## config.mk

```make
export PLATFORM = ihp-sg13g2
export DESIGN_NAME = tbuf_bus_arbiter_flat
export DESIGN_NICKNAME = d
export VERILOG_FILES = /design/src/rtl/tbuf_bus_arbiter_if.sv /design/src/rtl/tbuf_bus_arbiter.sv /design/src/flat_wrapper.sv
export SDC_FILE = /design/constraint.sdc
export NUM_CORES = 1
export LEC_CHECK = 0
export ABC_AREA = 0
export BUFFER_PORTS_ARGS = -buffer_cell sg13g2_buf_2
export CORE_AREA = 25 25 88 91
export DETAILED_ROUTE_END_ITERATION = 6
export DIE_AREA = 0 0 113 116
export MAX_ROUTING_LAYER = Metal4
export SYNTH_ARGS = -nofsm -noshare
export SYNTH_HDL_FRONTEND = slang
export SYNTH_SLANG_ARGS = --single-unit
```

## constraint.sdc

```tcl
create_clock -name CLK -period 2.8 [get_ports CLK]
set_clock_uncertainty 0.2 [all_clocks]
set_input_delay 0.56 -clock CLK [delete_from_list [all_inputs] [get_ports CLK]]
set_output_delay 0.56 -clock CLK [all_outputs]
set_load 0.01 [all_outputs]
```

## src/rtl/tbuf_bus_arbiter_if.sv

```systemverilog
// Bus-side signal bundle of the tristate bus arbiter.
// master: the arbiter (samples req, drives the enables and status).
// slave : the bus clients / pad macro (drive req, observe the enables).
// Optional macro TBUF_ARB_PARK_EN adds park_en for the bus keeper buffer.
interface tbuf_bus_arbiter_if #(
    parameter int N_REQ = 4
);
    localparam int ID_W = $clog2(N_REQ);

    logic [N_REQ-1:0] req;
    logic [N_REQ-1:0] en;
    logic [ID_W-1:0]  gnt_id;
    logic             gnt_valid;
    logic             turn;
`ifdef TBUF_ARB_PARK_EN
    logic             park_en;

    modport master (input req, output en, gnt_id, gnt_valid, turn, park_en);
    modport slave  (output req, input en, gnt_id, gnt_valid, turn, park_en);
`else
    modport master (input req, output en, gnt_id, gnt_valid, turn);
    modport slave  (output req, input en, gnt_id, gnt_valid, turn);
`endif
endinterface

```

## src/rtl/tbuf_bus_arbiter.sv

```systemverilog
// Round-robin arbiter / sequencer for a shared bus of inverting tristate
// driver groups. Produces registered one-hot EN pins with break-before-make:
// every change of owner passes through TURN_CYC all-low turnaround cycles.
// Optional macro TBUF_ARB_PARK_EN: adds park_en for a bus keeper that is
// active only in IDLE; leaving IDLE then goes through TURN before DRIVE.
module tbuf_bus_arbiter #(
    parameter int N_REQ    = 4,
    parameter int TURN_CYC = 1,
    parameter int MAX_HOLD = 8
) (
    input  logic               CLK,
    input  logic               R,
    tbuf_bus_arbiter_if.master bus
);
    localparam int ID_W   = $clog2(N_REQ);
    localparam int HOLD_W = $clog2(MAX_HOLD + 1);
    localparam int TURN_W = $clog2(TURN_CYC + 1);

    typedef enum logic [1:0] {IDLE, DRIVE, TURN} state_t;

    state_t            state, state_nx;
    logic [N_REQ-1:0]  en_q, en_d;
    logic [ID_W-1:0]   gnt_id_q, gnt_id_d;
    logic              gnt_valid_q, gnt_valid_d;
    logic              turn_q, turn_d;
    logic [HOLD_W-1:0] hold_q, hold_d;
    logic [TURN_W-1:0] tcnt_q, tcnt_d;
    logic [ID_W-1:0]   ptr_q, ptr_d;
    logic              park_q, park_d;

    logic              any_req;
    logic [ID_W-1:0]   sel;
    logic              rel;
    logic              turn_last;
    logic              grant;
    int                idx;

    assign any_req   = |bus.req;
    assign turn_last = (tcnt_q == TURN_W'(TURN_CYC));
    // In DRIVE en_q is the owner's one-hot, so it doubles as the owner mask.
    assign rel = !(|(bus.req & en_q)) ||
                 ((hold_q == HOLD_W'(MAX_HOLD)) && (|(bus.req & ~en_q)));

    // Round-robin pick: first set request above the last owner, wrapping.
    // NOTE: every always_comb output gets a default first so no latch is inferred.
    always_comb begin
        sel = '0;
        idx = 0;
        // Scan farthest-first so the nearest set bit above the pointer wins.
        for (int k = N_REQ; k >= 1; k--) begin
            idx = int'(ptr_q) + k;
            if (idx >= N_REQ) idx = idx - N_REQ;
            if (bus.req[idx]) sel = ID_W'(idx);
        end
    end

    // State and output registers; everything clears asynchronously on R low.
    // NOTE: sequential state uses non-blocking assignments so all registers update together.
    always_ff @(posedge CLK or negedge R) begin
        if (!R) begin
            state       <= IDLE;
            en_q        <= '0;
            gnt_id_q    <= '0;
            gnt_valid_q <= 1'b0;
            turn_q      <= 1'b0;
            hold_q      <= '0;
            tcnt_q      <= '0;
            ptr_q       <= ID_W'(N_REQ - 1);
            park_q      <= 1'b0;
        end else begin
            state       <= state_nx;
            en_q        <= en_d;
            gnt_id_q    <= gnt_id_d;
            gnt_valid_q <= gnt_valid_d;
            turn_q      <= turn_d;
            hold_q      <= hold_d;
            tcnt_q      <= tcnt_d;
            ptr_q       <= ptr_d;
            park_q      <= park_d;
        end
    end

    // Next-state decision: IDLE -> DRIVE (or TURN with a keeper), DRIVE -> TURN, TURN -> DRIVE/IDLE.
    always_comb begin
        state_nx = state;
        case (state)
            IDLE: begin
`ifdef TBUF_ARB_PARK_EN
                if (any_req) state_nx = TURN;
`else
                if (any_req) state_nx = DRIVE;
`endif
            end
            DRIVE:   if (rel) state_nx = TURN;
            TURN:    if (turn_last) state_nx = any_req ? DRIVE : IDLE;
            default: state_nx = IDLE;
        endcase
    end

    // Next values of the registered outputs and counters for each transition.
    always_comb begin
        en_d        = en_q;
        gnt_id_d    = gnt_id_q;
        gnt_valid_d = gnt_valid_q;
        turn_d      = turn_q;
        hold_d      = hold_q;
        tcnt_d      = tcnt_q;
        ptr_d       = ptr_q;
        grant       = 1'b0;
        case (state)
            IDLE: begin
                if (any_req) begin
`ifdef TBUF_ARB_PARK_EN
                    // Keeper drops now; drivers wait out a full turnaround.
                    turn_d = 1'b1;
                    tcnt_d = TURN_W'(1);
`else
                    grant = 1'b1;
`endif
                end
            end
            DRIVE: begin
                if (rel) begin
                    en_d        = '0;
                    gnt_valid_d = 1'b0;
                    turn_d      = 1'b1;
                    tcnt_d      = TURN_W'(1);
                    ptr_d       = gnt_id_q;
                end else if (hold_q != HOLD_W'(MAX_HOLD)) begin
                    hold_d = hold_q + HOLD_W'(1);
                end
            end
            TURN: begin
                if (turn_last) begin
                    turn_d = 1'b0;
                    grant  = any_req;
                end else begin
                    tcnt_d = tcnt_q + TURN_W'(1);
                end
            end
            default: ;
        endcase
        if (grant) begin
            en_d        = N_REQ'(1) << sel;
            gnt_id_d    = sel;
            gnt_valid_d = 1'b1;
            hold_d      = HOLD_W'(1);
            turn_d      = 1'b0;
        end
        park_d = (state_nx == IDLE);
    end

    assign bus.en        = en_q;
    assign bus.gnt_id    = gnt_id_q;
    assign bus.gnt_valid = gnt_valid_q;
    assign bus.turn      = turn_q;
`ifdef TBUF_ARB_PARK_EN
    assign bus.park_en   = park_q;
`endif
endmodule
```

## src/flat_wrapper.sv

```systemverilog
// flat-port wrapper written by rule: the top's interface ports become plain ports
module tbuf_bus_arbiter_flat 
#(
    parameter int N_REQ    = 4,
    parameter int TURN_CYC = 1,
    parameter int MAX_HOLD = 8
)
  (CLK, R, bus_req, bus_en, bus_gnt_id, bus_gnt_valid, bus_turn);
  tbuf_bus_arbiter_if #(.N_REQ(N_REQ)) bus_i ();
  input  logic CLK;
  input  logic R;
  input wire logic [$bits(bus_i.req)-1:0] bus_req;
  output wire logic [$bits(bus_i.en)-1:0] bus_en;
  output wire logic [$bits(bus_i.gnt_id)-1:0] bus_gnt_id;
  output wire logic [$bits(bus_i.gnt_valid)-1:0] bus_gnt_valid;
  output wire logic [$bits(bus_i.turn)-1:0] bus_turn;
  assign bus_i.req = bus_req;
  assign bus_en = bus_i.en;
  assign bus_gnt_id = bus_i.gnt_id;
  assign bus_gnt_valid = bus_i.gnt_valid;
  assign bus_turn = bus_i.turn;
  tbuf_bus_arbiter #(.N_REQ(N_REQ), .TURN_CYC(TURN_CYC), .MAX_HOLD(MAX_HOLD)) u_core (.CLK(CLK), .R(R), .bus(bus_i));
endmodule
```

==> results of run 1 <==
[how the worst max path moves through the flow]
stage,from,endpoint
floorplan,bus_req[1],u_core.bus.en[1]
CTS,bus_req[1],u_core.bus.en[1]
global route,bus_req[1],u_core.bus.en[3]
finish,bus_req[1],u_core.bus.en[1]
detailed placement,bus_req[1],u_core.bus.en[1]
global placement,bus_req[3],u_core.bus.en[1]
[cells in the mapped netlist]
cell and instances:
sg13g2_nand2b_1 10, sg13g2_xnor2_1 1, sg13g2_mux2_1 1, sg13g2_nand2_1 9
sg13g2_nand4_1 3, sg13g2_a21oi_1 3, sg13g2_nor2b_1 2, sg13g2_or4_1 1
sg13g2_nor4_1 2, sg13g2_nand3b_1 1, sg13g2_or2_1 1, sg13g2_inv_1 5
sg13g2_xor2_1 1, sg13g2_a22oi_1 4, sg13g2_nor2_1 2, sg13g2_buf_8 1
sg13g2_and2_1 2, sg13g2_o21ai_1 13, sg13g2_nand3_1 8, sg13g2_nand2_2 1
sg13g2_or2_2 1, sg13g2_buf_2 1, sg13g2_a21o_1 2, sg13g2_nor3_1 1
sg13g2_dfrbpq_1 17
[area by class of cell]
class / instances / area [um^2] / area share, %
multi-input combinational: 69 / 662 / 38.4
clock inverter: 3 / 16.3 / 0.947
inverter: 5 / 27.2 / 1.58
clock buffer: 5 / 45.4 / 2.63
timing repair buffer: 16 / 140 / 8.11
sequential: 17 / 833 / 48.3
[registers in the layout, summed over array words and instances, names as in the netlist]
name / cells
u_core.tcnt_q: 1
u_core.bus.gnt_id: 2
u_core.bus.en: 4
u_core.bus.turn: 1
u_core.state: 2
u_core.hold_q: 4
u_core.ptr_q: 2
u_core.bus.gnt_valid: 1
[power by group through the flow]
stage | Combinational [W] | Clock, W | Sequential (W)
2_1_floorplan | 0.000173 | 0 | 0.000498
3_3_place_gp | 0.000238 | 0 | 0.000503
3_5_place_dp | 0.000237 | 0 | 0.000505
4_1_cts | 0.000241 | 0.0000980 | 0.000499
5_1_grt | 0.000273 | 0.000111 | 0.000509
6_report | 0.000238 | 0.0000959 | 0.000499
[routing by layer]
metal	wire [um]	vias to the layer above
Metal1	-	379
Metal2	1610	337
Metal3	1210	12
Metal4	51	0
Metal5	0	-
[worst reg2reg max path: stages, from the launching register on]
cell and delay (ns):
sg13g2_dfrbpq_1 0.23, sg13g2_nand2b_1 0.09, sg13g2_nand4_1 0.17, sg13g2_a22oi_1 0.27
sg13g2_buf_1 0.21, sg13g2_nand3_1 0.13, sg13g2_o21ai_1 0.05
[metrics by stage]
stage | power (W) | cell area, um^2
floorplan | 0.000671 | 1550
global placement | 0.000742 | 1660
detailed placement | 0.000742 | 1660
CTS | 0.000838 | 1720
global route | 0.000893 | 1720
finish | 0.000833 | 1720
[logic make-up after synthesis]
family | synth area share (%)
xor gates and xnor gates | 1.87
buffers and inverters | 3.85
AOI/OAI and AO/OA | 13.8
and+or+nand+nor | 25.8
muxes | 1.17
DFF | 53.6
==> impl_metrics.py, run 1 <==
metrics = {
    "run_status": {
        "run_status": "finished, final reports clean",
    },
    "final_layout": {
        "final_common_cell": "sg13g2_buf_2",
        "layout.cells.non_filler": 115,
        "utilization_pct": 43.0,
        "insertedDiodeCount": 0,
        "most-common-layout-cells": "sg13g2_buf_2 (18), sg13g2_dfrbpq_1 (17), sg13g2_o21ai_1 (13), sg13g2_nand2b_1 (10), sg13g2_nand2_1 (9)",
        "finish.net_count": 120,
        "synth_to_layout_area_growth_pct": 10.9,
        "final.fill_count": 256,
        "final_layout_size_suffix_gt1_share_pct": 17.4,
    },
    "logic_synthesis": {
        "netlist_instances": 93,
        "postSynthAreaPerCell_um2": 16.7,
        "postSynthNetCount": 99,
        "synth_sequential_area_ratio_pct": 53.6,
        "netlist_area_um2": 1550,
        "yosysTopAreaCellShare_pct": 53.6,
        "yosys_warnings": 1,
        "post-synth-top-area-cell": "sg13g2_dfrbpq_1",
        "ys_seq_elements": 17,
        "post_synth_main_area_contributors": "sg13g2_dfrbpq_1 (54%), sg13g2_o21ai_1 (7.6%), sg13g2_nand2b_1 (5.8%)",
        "netlist-cell-type-count": 25,
    },
    "clocking": {
        "cts_root_buf": "sg13g2_buf_2",
        "cts_setup_buffers": 0,
        "worstSkewPairLatency_ns": 0.19,
        "cts_inserted_buffers": 5,
        "cts_tree": "built",
        "cts_max_path_buffers": 2,
        "cts.htree.levels": 2,
        "cts.sinks": 17,
        "holdBufCountCts": 0,
        "cts_resized": 0,
        "cts.clk_slew.worst_paths_ns": 0.06,
    },
    "power_and_ir_drop": {
        "internal_power_w": 0.000591,
        "power_leakage_nw": 148,
        "seqPwrFrac_pct": 59.9,
        "powerDensity_nw_per_um2": 483,
        "clkPwrFrac_pct": 11.5,
        "switchingPower_w": 0.000242,
        "switching_share_pct": 29.0,
        "worst_ir_drop_vdd_mv": 2.28,
        "p_comb_share_pct": 28.6,
    },
    "sta": {
        "slew_violations": 0,
        "final.setup.tns_ns": 0,
        "setup_violations": 0,
        "worst_slew_margin_rel_pct": 89.7,
        "timing.final.hold_violations": 0,
        "tightestPinTransition_ns": 0.257,
        "max_fanout_violation_count": 0,
        "timing.final.crit_share_pct": 58.7,
        "postLayoutSetupSlackWorst_ns": 1.16,
        "fmax_ghz": 0.609,
        "grt_setup_unrepaired": "false",
        "fin_hold_ws_ns": 0.0913,
        "finalCriticalPeriod_ns": 1.64,
    },
    "placement": {
        "portBuffers": 13,
        "gp_routability_congestion": 0.600,
        "dp.cells": 107,
        "detailedPlace.worstSlack_ns": 0.988,
        "dp_hpwl_um": 2140,
    },
    "floorplanning": {
        "rows": 17,
        "die_ar_um2": 13100,
        "pin_count": 14,
        "initial_core_utilization_pct": 38.8,
        "die_h_um": 116,
        "num_tap_cells": 0,
        "chipWidth_um": 113,
        "core_area_um2": 4010,
    },
    "global_routing": {
        "metal2_usage_pct": 8.86,
        "antenna_found_initial": 0,
        "metal4_usage_pct": 0.105,
        "pin_count_of_the_biggest_net_entering_global_routing": 9,
        "gr-max-usage-layer": "Metal2",
        "grt.overflow.total": 0,
        "global_routing_usage_summed_across_all_routing_layers_pct": 4.55,
        "metal3_usage_pct": 4.65,
        "grt_pass1_vias": 752,
        "grt_pass1_wl_um": 4640,
    },
    "setup_path": {
        "cp.buffers_inverters": 2,
        "cp_data_required_time_ns": 2.67,
        "critical_path.top_delay_family": "simple AND/OR/NAND/NOR gates",
        "crit_cells": 7,
        "regToRegEndpoint": "u_core.bus.en[1]",
        "worstSetupEndpointType": "flip-flop",
        "r2r.worst_path.cells": 6,
        "criticalPathCategory": "input pin to flip-flop",
        "critical_path_s_largest_stage_delay_ns": 0.27,
        "crit_chain": "buf_2 > nand2b_1 > nand4_1 > a22oi_1 > buf_1 > nand3_1 > o21ai_1",
        "start_kind": "input pin",
        "arrival_ns": 1.51,
        "reg2reg_slack_ns": 1.34,
        "critical_path.max_fanout": 7,
        "cp_slowest_cell": "sg13g2_a22oi_1",
        "r2r_start": "u_core.bus.en[1]",
    },
    "route": {
        "drt_drc_violations_left": 0,
        "detail_route.wl_per_cell_um": 24.9,
        "drt-vias-per-instance": 6.33,
        "drt_iter0_markers": 88,
        "detailroute.via_count": 728,
        "drt-pass1-iter-count": 4,
        "detail-route-antenna-nets": 0,
        "totalWireLength_um": 2870,
    },
    "min_path": {
        "worstHoldStart": "u_core.tcnt_q",
        "worstHoldPathCells": 1,
        "hold_path_class": "flip-flop to flip-flop",
        "worst_hold_path.endpoint": "u_core.state[1]",
    },
    "flow_run": {
        "maxCapViolations": 0,
    },
}
Note: power is estimated with default switching activity, not from simulation.
==> run 2: changes to the inputs <==
Clock period 2.8 ns to 1.3 ns, I/O delays scaled along.
==> run 2 against run 1 <==
- critical path depth down 1
- cell area up 5.8%
- utilization up 2.5 points
- global-route usage about the same
- routed wire length down 1.5%
- die area unchanged
- hold slack worse by 0.053 ns
- cell count up 11%
- sequential power up 110%
- register-to-register slack worse by 1.3 ns
- flip-flop and latch count unchanged
- highest routed layer unchanged
==> impl_metrics.py, run 2 (synthesis gave the netlist of run 1 again) <==
metrics = {
    "setup_path": {
        "crit_cells": 6,
        "criticalPathCategory": "flip-flop to flip-flop",
        "cp_slowest_cell": "sg13g2_dfrbpq_1",
        "worstSetupEndpointType": "flip-flop",
        "critical_path.max_fanout": 6,
        "crit_chain": "nand2b_1 > nand4_1 > a22oi_1 > buf_2 > nand3_1 > o21ai_1",
        "arrival_ns": 1.08,
        "cp.buffers_inverters": 1,
        "cp_data_required_time_ns": 1.16,
        "r2r.worst_path.cells": 6,
        "critical_path_s_largest_stage_delay_ns": 0.23,
        "start_kind": "flip-flop",
        "worst_setup_path_startpoint": "u_core.bus.en[2]",
        "critical_path.top_delay_family": "simple AND/OR/NAND/NOR gates",
        "r2r_start": "u_core.bus.en[2]",
    },
    "power_and_ir_drop": {
        "powerDensity_nw_per_um2": 1000,
        "power_leakage_nw": 140,
        "p_total_w": 0.00182,
        "worst_ir_drop_vdd_mv": 4.29,
    },
    "route": {
        "detailroute.via_count": 779,
        "drt-vias-per-instance": 6.09,
        "detail-route-antenna-nets": 0,
        "totalWireLength_um": 2830,
        "drt_drc_violations_left": 0,
        "drt_iter0_markers": 61,
        "drt-pass1-iter-count": 4,
        "detail_route.wl_per_cell_um": 22.1,
    },
    "final_layout": {
        "final_layout_size_suffix_gt1_share_pct": 18.0,
        "stdcell_area_um2": 1820,
        "finish.net_count": 133,
        "insertedDiodeCount": 0,
        "final_common_cell": "sg13g2_buf_2",
        "synth_to_layout_area_growth_pct": 17.3,
        "layout.cells.non_filler": 128,
        "most-common-layout-cells": "sg13g2_buf_2 (19), sg13g2_buf_1 (15), sg13g2_dfrbpq_1 (15), sg13g2_o21ai_1 (13), sg13g2_nand2b_1 (10)",
    },
    "sta": {
        "timing.final.crit_share_pct": 94.0,
        "fmax_ghz": 0.819,
        "grt_setup_unrepaired": "false",
        "tightestPinTransition_ns": 0.231,
        "fin_hold_ws_ns": 0.0386,
        "timing.final.hold_violations": 0,
        "slew_violations": 0,
        "max_fanout_violation_count": 0,
        "postLayoutSetupSlackWorst_ns": 0.0784,
        "worst_slew_margin_rel_pct": 90.8,
        "finalCriticalPeriod_ns": 1.22,
        "setup_violations": 0,
    },
    "floorplanning": {
        "initial_core_utilization_pct": 38.8,
        "rows": 17,
        "die_h_um": 116,
        "core_area_um2": 4010,
        "die_ar_um2": 13100,
        "num_tap_cells": 0,
        "pin_count": 14,
        "chipWidth_um": 113,
    },
    "clocking": {
        "cts.clk_slew.worst_paths_ns": 0.06,
        "cts.htree.levels": 2,
        "cts_tree": "built",
        "cts.sinks": 17,
        "holdBufCountCts": 0,
        "cts_root_buf": "sg13g2_buf_2",
        "cts_inserted_buffers": 5,
        "cts_max_path_buffers": 2,
        "worstSkewPairLatency_ns": 0.19,
    },
    "global_routing": {
        "pin_count_of_the_biggest_net_entering_global_routing": 9,
        "global_routing_usage_summed_across_all_routing_layers_pct": 4.57,
        "grt.overflow.total": 0,
        "grt_pass1_vias": 780,
        "antenna_found_initial": 0,
        "grt_pass1_wl_um": 4670,
    },
    "placement": {
        "portBuffers": 13,
        "gp_routability_congestion": 0.601,
        "dp_hpwl_um": 2310,
        "detailedPlace.worstSlack_ns": -0.0524,
        "dp.cells": 119,
        "placed_area_um2": 1750,
    },
    "run_status": {
        "run_status": "finished, final reports clean",
    },
    "flow_run": {
        "maxCapViolations": 0,
    },
    "min_path": {
        "hold_path_class": "input pin to asynchronous set/reset pin",
    },
}
run 2: cell types whose count changed in the layout (fill, tap and decap cells not counted):
cell / before / now
sg13g2_buf_1: 3 / 15
sg13g2_buf_2: 18 / 19
sg13g2_dfrbpq_2: 0 / 2
sg13g2_dfrbpq_1: 17 / 15
run 2: metal layers:
metal	track usage [%]	vias to the layer above	routed length, um
Metal4	0	0	167
Metal1	-	409	-
Metal5	-	-	0
Metal2	8.83	348	1500
Metal3	4.82	22	1160
run 2: layout make-up:
class                      instances  area (um^2)
fill                             266         2190
timing repair buffer              29          236
multi-input combinational         69          662
clock inverter                     3         16.3
clock buffer                       5         45.4
sequential                        17          836
inverter                           5         27.2
run 2: power by group:
| part | switching [W] | total (W) | internal, W |
|---|---|---|---|
| Sequential | 0.000110 | 0.00107 | 0.000964 |
| Combinational | 0.000290 | 0.000551 | 0.000260 |
| Clock | 0.000116 | 0.000199 | 0.0000831 |
run 2: stage by stage:
stage                     setup TNS (ns)  utilization [%]
after floorplan                        0                -
after global placement          -0.00234             43.7
after detailed placement          -0.125             43.7
after CTS                              0             45.2
after global routing                   0             45.5
final                                  0             45.5
run 2: what timing repair did:
item,CTS,global route
endpoints found under the setup margin,0,4
setup buffers,0,1
resized for setup,0,2
run 2: worst reg2reg max path, stage by stage, from the launching register on:
cell and delay, ns:
sg13g2_dfrbpq_1 0.23, sg13g2_nand2b_1 0.09, sg13g2_nand4_1 0.14, sg13g2_a22oi_1 0.14, sg13g2_buf_2 0.14, sg13g2_nand3_1 0.10, sg13g2_o21ai_1 0.05
run 2: path summary, 6_finish.rpt:
| check | to | slack, ns |
|---|---|---|
| worst max-delay path | u_core.bus.en[1] | 0.08 |
| worst min-delay path | u_core.state[0] | 0.04 |
| worst max register to register | u_core.bus.en[1] | 0.08 |
| worst min register to register | u_core.bus.turn | 0.09 |
| max in group asynchronous | u_core.bus.gnt_id[0] | 0.57 |
| min in group CLK | u_core.bus.turn | 0.09 |
